`src/rtl/register_64.sv`:
```
// WIDTH-bit load-enable register with asynchronous active-low clear.
// Each bit is a separate flop with its own load/hold select, replicated by a generate loop.

module register_64_bit (
  input  logic clk,
  input  logic reset,
  input  logic load,
  input  logic d,
  output logic q
);
  logic bit_d;
  logic bit_q;

  // write_en=1 takes the new input, otherwise recirculate the stored value
  always_comb begin
    bit_d = bit_q;
    if (load) bit_d = d;
  end

  always_ff @(posedge clk or negedge reset) begin
    if (!reset) bit_q <= 1'b0;
    else        bit_q <= bit_d;
  end

  assign q = bit_q;
endmodule

module register_64 #(
  parameter int WIDTH = 64
) (
  input  logic             clk,
  input  logic             reset,
  input  logic             write_en,
  input  logic [WIDTH-1:0] DataIn,
  output logic [WIDTH-1:0] DataOut
);
  // One shared enable feeds every bit, so all bits load on the same edge
  for (genvar i = 0; i < WIDTH; i++) begin : g_bit
    register_64_bit u_bit (
      .clk   (clk),
      .reset (reset),
      .load  (write_en),
      .d     (DataIn[i]),
      .q     (DataOut[i])
    );
  end
endmodule

```
`config.mk`:
```
export PLATFORM = ihp-sg13g2
export DESIGN_NAME = register_64
export DESIGN_NICKNAME = d
export VERILOG_FILES = /design/src/rtl/register_64.sv
export SDC_FILE = /design/constraint.sdc
export NUM_CORES = 1
export LEC_CHECK = 0
export BUFFER_PORTS_ARGS = -buffer_cell sg13g2_buf_2
export CORE_MARGIN = 22
export CORE_UTILIZATION = 52
export DETAILED_ROUTE_END_ITERATION = 8
export HOLD_SLACK_MARGIN = 0.08
export MAX_ROUTING_LAYER = Metal4
export PLACE_DENSITY = 0.84
export SYNTH_ARGS = -nofsm -noshare
export SYNTH_HDL_FRONTEND = slang
export SYNTH_SLANG_ARGS = --single-unit
```
`constraint.sdc`:
```
create_clock -name clk -period 1.55 [get_ports clk]
set_clock_uncertainty 0.15 [all_clocks]
set_input_delay 0.0775 -clock clk [delete_from_list [all_inputs] [get_ports clk]]
set_output_delay 0.0775 -clock clk [all_outputs]
set_load 0.02 [all_outputs]
```
### Yosys cells after proc, flatten, opt, wreduce, memory -nomap -nowiden

Cells that the tools add are included.

* register bits after elaboration: 64
* input bits: 67
* output and inout bits: 64
* word-level logic and storage cells: 64

### Logic depth before layout (Yosys ltp)

Gate-level depths: netlist (run 1).

* depth in word-level cells: 0
* mapped depth: 3
* mapped depth without buffers: 1

### Hierarchy

From an unflattened synthesis (run 1), not the netlist that was laid out.

* cells, all modules: 128
* area, all modules: 4296.5 um^2

Modules (own cells, without submodules)
* register_64_bit: instances 64, cells each 2, area an instance 67.1 um^2, seq. area each 49.0 um^2

### Least setup slack after synthesis (run 1)

OpenSTA, ideal clock, no wires.

* path kind: in2reg
* start: in write_en
* end: reg g_bit[0].u_bit.bit_q
* setup time: 0.122 ns
* data arrival time: 0.371 ns
* path slack: 0.908 ns
* cell stages on the path: 3
* path buffers: 2
* cells stage by stage: buf_16 -> buf_16 -> mux2_1

RTL lines
* start, declared: line 33 `input logic write_en,`
* end signal, assigned: line 22 `else bit_q <= bit_d;`
* end, declared: line 12 `logic bit_q;`

No word-level cell between the ends.

==> impl_metrics.toml, run 1 <==
[clock_tree]
cts_tree = "done"
cts.path.max_buffers = 2
insertion_delay_ps = 330
root_buffer = "buf_4"
clock_sinks = 64
cts_resized = 0
cts_setup_buffers = 0
htreeDepth = 4
cts-buffers-inserted = 17
clk_pin_slew_ps = 30

[global_route]
grt_pass1_vias = 2218
antenna_found_initial = 0
overflow = 0
track_usage_pct = 11.2
grt_pass1_wl_mm = 17.1
grt_max_degree = 17

[sta]
rsz0062_at_grt = "false"
setup_viol = 0
finalMaxSlewViolations = 0
clock.fmax_mhz = 981
fin_crit_sh_pct = 65.8
relSlewSlack_pct = 90.6
fin_crit_ps = 1020
worst_slack_ps = 530
tightest_slew_ps = 236
drv_fanout = 1
hold_viol = 0
tns_ps = 0

[synthesis]
seq_area_frac_synth_pct = 61.6
ys_types = 5
syn_avg_cell_area_um2 = 25.6
synth_area_um2 = 5090
synth_cells = 199
synth_common_cells = "64 x buf_1, 64 x dfrbpq_1, 60 x mux2_1, 7 x buf_16, 4 x mux2_2"
synth_top_cells_by_area = "dfrbpq_1 62%, mux2_1 21%, buf_1 9.1%"
syn_nets = 266
yosysWarnings = 1
synth_seq_cells = 64
ys.flop_type = "dfrbpq_1"
synth_top_area_share_pct = 61.6
yosys.area.top_type = "dfrbpq_1"

[final_layout]
stdcell_count = 378
drive_above_1_share_pct = 40.7
fillCellCount = 304
final_util_pct = 79.0
largest_reg_flops = 64
final_area_um2 = 7350
areaGrowthSynthToFinish_pct = 44.5
nets = 447
antenna_cells = 0

[floorplanning]
initial_utilization_pct = 54.7
fp.dieH_um = 143
dieArea_um2 = 20400
die-width_um = 143
rows = 25
core-area_um2 = 9300
io_pins = 131
nWellTaps = 0

[status]
failed_checks = "fanout limit"
outcome = "finished with violations"

[setup_path]
r2r_setup_slack_ps = 590
timing.rr.end = "g_bit[53].u_bit.q$_DFFE_PN0P_"
cp.required_ps = 1540
crit_end = "g_bit[3].u_bit.q$_DFFE_PN0P_"
critPathCaptureType = "async pin"
critical_path_arrival_ps = 1010
reg2reg_from = "g_bit[53].u_bit.q$_DFFE_PN0P_"
cp-start-kind = "primary input"
path_max_fanout = 8
crit_type = "primary input to async pin"
r2r_cells = 2
crit_start = "reset"

[placed_design]
place_congestion = 0.706
place_hpwl_mm = 7.87
port-buffer-count = 130
pre_cts_ws_ps = 486
placed_area_um2 = 5670
placedCellCount = 282

[routing]
drc_errors = 0
detail_route.wl_per_cell_um = 31.5
wirelength_mm = 11.9
vias_per_cell = 5.11
drt_iter0_drc = 62
dr.pass1.iters = 4
ant_nets = 0
dr_wl_metal4_um = 63
via_count = 1932
wl_metal2_mm = 6.52
metal3_wirelength_mm = 5.32

[min_path]
min_path_type = "primary input to flop"

[power]
p_per_area_nw_per_um2 = 576
peakVddDrop_mv = 4.64
total_leakage_power_uw = 0.210

[flow_run]
max_cap_viol_count = 0
## worst min-delay path by stage
stage | startpoint | end | cells past startpoint
after floorplan | reset | g_bit[0].u_bit.q$_DFFE_PN0P_ | 0
after global placement | DataIn[13] | g_bit[13].u_bit.q$_DFFE_PN0P_ | 2
after detailed placement | DataIn[3] | g_bit[3].u_bit.q$_DFFE_PN0P_ | 2
after CTS | write_en | g_bit[28].u_bit.q$_DFFE_PN0P_ | 4
after global routing | write_en | g_bit[28].u_bit.q$_DFFE_PN0P_ | 4
final | write_en | g_bit[28].u_bit.q$_DFFE_PN0P_ | 4
## layout by cell type (no fill, tap or decap)
cell type      count
buf_2            132
dlygate4sd3_1     79
dfrbpq_1          64
mux2_1            60
buf_1             21
buf_8             16
mux2_2             4
buf_4              2
## area by class of cell
cell class	count	area [µm²]	share of cell area, %
Timing Repair Buffer	233	2650	36.1
Clock buffer	17	392	5.33
Sequential cell	64	3140	42.7
Multi-Input combinational cell	64	1170	15.9
## cells by family after synthesis
| kind of cell | Yosys count | share of synthesized area [%] |
|---|---|---|
| buffers and inverters | 71 | 15.4 |
| flip-flops | 64 | 61.6 |
| multiplexers | 64 | 23.0 |
## timing repair
action                                  4_1_cts  5_1_grt
endpoints found under the setup margin        0        0
hold buffers                                 79        0
endpoints found under the hold margin        73        0
## through the flow
| stage | total power (µW) | hold slack, ps |
|---|---|---|
| floorplan | 2750 | 24.5 |
| global placement | 2890 | 117 |
| detailed placement | 2900 | 117 |
| CTS | 4250 | 92.9 |
| global route | 4370 | 97.8 |
| finish | 4230 | 92.3 |
## where the power goes
group	total [µW]	internal [µW]	switching [µW]
Combinational	602	356	246
Clock	1200	775	421
Sequential	2440	2380	58.4
Total	4230	3510	726
## per-layer routing
metal   global-route usage [%]  vias up  share of wire (%)
Metal4                       0        0               0.53
Metal5                       -        -                  0
Metal2                    20.5      898                 55
Metal1                       -     1018                  -
Metal3                    12.7       16                 45
## critical path, cell delays in order
cell and delay (ps):
dlygate4sd3_1 360, buf_2 140, buf_1 180, buf_1 250
Note: power is estimated with default switching activity, not from simulation.
==> run 2, diff against run 1 <==
Settings changed: CORE_UTILIZATION 52 to 49, PLACE_DENSITY 0.84 to 0.79.
Clock period 1.55 ns to 1 ns, I/O delays scaled along.
==> impl_metrics.toml, run 2 (synthesized netlist as in run 1, its figures left out) <==
[setup_path]
crit_type = "flop to flop"
critical_path_arrival_ps = 1050
timing.rr.end = "g_bit[17].u_bit.q$_DFFE_PN0P_"
cp-start-kind = "flop"
path_max_fanout = 2
r2r_cells = 2
r2r_setup_slack_ps = 8
cp.required_ps = 1060
critPathCaptureType = "flop"
reg2reg_from = "g_bit[17].u_bit.q$_DFFE_PN0P_"

[floorplanning]
fp.dieH_um = 146
rows = 26
dieArea_um2 = 21300
initial_utilization_pct = 50.9
io_pins = 131
die-width_um = 146
nWellTaps = 0
core-area_um2 = 10000

[power]
peakVddDrop_mv = 10.1
fin_total_pwr_uw = 6830
total_leakage_power_uw = 0.223
p_per_area_nw_per_um2 = 853

[sta]
worst_slack_ps = 7.71
tns_ps = 0
fin_crit_sh_pct = 99.2
drv_fanout = 1
tightest_slew_ps = 240
fin_crit_ps = 992
hold_viol = 0
rsz0062_at_grt = "false"
finalMaxSlewViolations = 0
clock.fmax_mhz = 1010
relSlewSlack_pct = 90.4
setup_viol = 0
hold-worst-slack_ps = 74.5

[clock_tree]
htreeDepth = 4
insertion_delay_ps = 330
cts_tree = "done"
clock_sinks = 64
root_buffer = "buf_4"
clk_pin_slew_ps = 30
cts.path.max_buffers = 2
cts-buffers-inserted = 17

[final_layout]
mostFrequentLayoutCell = "buf_2"
drive_above_1_share_pct = 40.3
fillCellCount = 334
stdcell_count = 414
antenna_cells = 0
areaGrowthSynthToFinish_pct = 57.4
largest_reg_flops = 64
final_cell_mix = "136 x buf_2, 114 x dlygate4sd3_1, 60 x mux2_1, 60 x dfrbpq_1, 19 x buf_8"
nets = 483

[routing]
vias_per_cell = 5.29
drt_iter0_drc = 111
dr.pass1.iters = 4
wirelength_mm = 14.0
drc_errors = 0
via_count = 2190
ant_nets = 0
detail_route.wl_per_cell_um = 33.8

[min_path]
hp-start = "write_en"
holdPathStages = 4
min_path_type = "primary input to flop"
hold_path_end = "g_bit[23].u_bit.q$_DFFE_PN0P_"

[global_route]
track_usage_pct = 12.3
antenna_found_initial = 0
grt_max_degree = 17
grt_pass1_wl_mm = 19.6
overflow = 0
grt_pass1_vias = 2440

[flow_run]
max_cap_viol_count = 0

[placed_design]
placedCellCount = 283
place_hpwl_mm = 7.72
pre_cts_ws_ps = 109
place_congestion = 0.714
port-buffer-count = 130

[status]
outcome = "finished with violations"
failed_checks = "fanout limit"
-- run 2: layout make-up --
cell class | instances | area [µm²] | area share (%)
Multi-Input combinational cell | 64 | 1170 | 14.6
Timing Repair Buffer | 269 | 3300 | 41.3
Clock buffer | 17 | 392 | 4.89
Sequential cell | 64 | 3140 | 39.2
-- run 2: metal layers --
metal	share of wire [%]	vias to the layer above	global-route usage [%]	routed length, µm
Metal1	-	1101	-	-
Metal2	58	1048	23.1	8110
Metal3	39	41	12.9	5470
Metal4	2.9	0	0.738	405
Metal5	0	-	-	0
-- run 2: worst max path at each step --
| stage | start | to | slack (ps) | cells past startpoint |
|---|---|---|---|---|
| global placement | write_en | g_bit[10].u_bit.q$_DFFE_PN0P_ | 140 | 3 |
| global route | g_bit[32].u_bit.q$_DFFE_PN0P_ | g_bit[32].u_bit.q$_DFFE_PN0P_ | 5 | 2 |
| floorplan | write_en | g_bit[0].u_bit.q$_DFFE_PN0P_ | 390 | 3 |
| finish | g_bit[17].u_bit.q$_DFFE_PN0P_ | g_bit[17].u_bit.q$_DFFE_PN0P_ | 8 | 2 |
| CTS | g_bit[0].u_bit.q$_DFFE_PN0P_ | g_bit[0].u_bit.q$_DFFE_PN0P_ | 50 | 2 |
| detailed placement | write_en | g_bit[60].u_bit.q$_DFFE_PN0P_ | 110 | 4 |
-- run 2: where the power goes --
group / internal [µW] / switching [µW] / total [µW]
combinational: 707 / 427 / 1130
sequential: 3690 / 93.6 / 3780
clock: 1200 / 704 / 1910
total: 5600 / 1230 / 6830
-- run 2: worst max-delay path, cell delays in order, from the launching register on --
cell	delay (ps)
dfrbpq_1	190
mux2_1	130
dlygate4sd3_1	400
-- run 2: per-stage QoR --
| stage | instance area [µm²] | utilization, % |
|---|---|---|
| final | 8010 | 80.1 |
| after floorplan | 5090 | - |
| after global routing | 8010 | 80.1 |
| after global placement | 5750 | 57.5 |
| after CTS | 7800 | 78.0 |
| after detailed placement | 5750 | 57.5 |
-- run 2: repair_timing --
action | CTS | global route
hold endpoints to repair | 112 | 55
endpoints found under the setup margin | 0 | 5
setup buffers | 0 | 0
gates resized for setup | 0 | 4
hold buffers | 102 | 16
==> run 3, diff against run 2 <==
Settings changed: CORE_ASPECT_RATIO set to 1.2, PLACE_DENSITY 0.79 to 0.82.
==> impl_metrics.toml, run 3 (synthesized netlist as in run 1, its figures left out) <==
[flow_run]
max_cap_viol_count = 0

[status]
failed_checks = "fanout limit"
outcome = "finished with violations"

[global_route]
overflow = 0
grt_pass1_wl_mm = 17.8
antenna_found_initial = 0
track_usage_pct = 11.2
grt_max_degree = 17
grt_pass1_vias = 2256

[floorplanning]
fp.dieH_um = 156
io_pins = 131
initial_utilization_pct = 50.1
dieArea_um2 = 21300
core-area_um2 = 10200
nWellTaps = 0
die-width_um = 137
rows = 29

[setup_path]
cp.required_ps = 1060
crit_type = "flop to flop"
critPathCaptureType = "flop"
r2r_cells = 2
critical_path_arrival_ps = 1030
reg2reg_from = "g_bit[41].u_bit.q$_DFFE_PN0P_"
timing.rr.end = "g_bit[41].u_bit.q$_DFFE_PN0P_"
slowest_delay_ps = 390
cp.buffers_inverters = 1
crit_chain = "mux2_1, dlygate4sd3_1"
cp-start-kind = "flop"
crit_family = "buffers and inverters"
crit_slowest_cell = "dlygate4sd3_1"
path_max_fanout = 2
r2r_setup_slack_ps = 30

[sta]
hold_viol = 0
tightest_slew_ps = 218
finalMaxSlewViolations = 0
relSlewSlack_pct = 91.3
setup_viol = 0
drv_fanout = 1
fin_crit_sh_pct = 97.3
clock.fmax_mhz = 1030
fin_crit_ps = 973
worst_slack_ps = 27.2

[routing]
drt_iter0_drc = 64
detail_route.wl_per_cell_um = 30.1
wl_metal2_mm = 7.60
metal3_wirelength_mm = 5.02
drc_errors = 0
dr.pass1.iters = 4
via_count = 2121
dr_wl_metal4_um = 201
vias_per_cell = 4.98
wirelength_mm = 12.8
ant_nets = 0

[final_layout]
mostFrequentLayoutCell = "buf_2"
final_cell_mix = "132 x buf_2, 126 x dlygate4sd3_1, 64 x dfrbpq_1"
nets = 495
largest_reg_flops = 64
stdcell_count = 426
areaGrowthSynthToFinish_pct = 62.8
antenna_cells = 0
drive_above_1_share_pct = 38.7

[clock_tree]
insertion_delay_ps = 330
cts_setup_buffers = 0
cts.path.max_buffers = 2
root_buffer = "buf_4"
clk_pin_slew_ps = 30
htreeDepth = 4
cts-buffers-inserted = 17
cts_tree = "done"
clock_sinks = 64

[power]
total_leakage_power_uw = 0.226
p_per_area_nw_per_um2 = 826
peakVddDrop_mv = 5.09

[min_path]
hold_path_end = "g_bit[59].u_bit.q$_DFFE_PN0P_"
hp-start = "write_en"
holdPathStages = 4
min_path_type = "primary input to flop"

[placed_design]
placedCellCount = 283
place_hpwl_mm = 8.17
place_congestion = 0.714
pre_cts_ws_ps = 103
port-buffer-count = 130
-- run 3: area by class of cell --
type,count,area [µm²]
multi-input combinational,64,1170
timing repair buffer,281,3580
fill,321,1880
clock buffer,17,392
sequential,64,3140
-- run 3: worst max-delay path by stage --
stage	start	endpoint	slack (ps)	cells past startpoint
floorplan	write_en	g_bit[0].u_bit.q$_DFFE_PN0P_	390	3
global placement	write_en	g_bit[43].u_bit.q$_DFFE_PN0P_	120	3
detailed placement	write_en	g_bit[43].u_bit.q$_DFFE_PN0P_	100	3
CTS	g_bit[8].u_bit.q$_DFFE_PN0P_	g_bit[8].u_bit.q$_DFFE_PN0P_	60	2
global route	g_bit[41].u_bit.q$_DFFE_PN0P_	g_bit[41].u_bit.q$_DFFE_PN0P_	-6	2
finish	g_bit[41].u_bit.q$_DFFE_PN0P_	g_bit[41].u_bit.q$_DFFE_PN0P_	30	2
-- run 3: report_power, final --
| part | switching (µW) | total, µW | internal (µW) |
|---|---|---|---|
| clock | 667 | 1870 | 1200 |
| sequential | 92.6 | 3780 | 3690 |
| combinational | 416 | 1190 | 775 |
-- run 3: worst reg2reg max path, stage delays in order, from the launching register on --
cell	delay, ps
dfrbpq_1	190
mux2_1	130
dlygate4sd3_1	390
-- run 3: what timing repair did --
item                       CTS  global route
setup endpoints to repair    0             1
resized for setup            0             0
hold endpoints to repair    97            40
hold buffers               102            25
-- run 3: per-layer routing --
metal	track usage, %	share of wire (%)
Metal5	-	0
Metal4	0.403	1.6
Metal3	10.9	39
Metal2	22.4	59
-- run 3: per-stage QoR --
step	hold WS, ps	power (µW)	area, µm²	util, %	TNS, ps
2_1_floorplan	-2.99	4270	5090	-	0
3_3_place_gp	88.5	4520	5830	57.4	0
3_5_place_dp	89.4	4540	5830	57.4	0
4_1_cts	-240	6770	7890	77.6	0
5_1_grt	97.6	7060	8280	81.5	-7.90
6_report	69.4	6840	8280	81.5	0
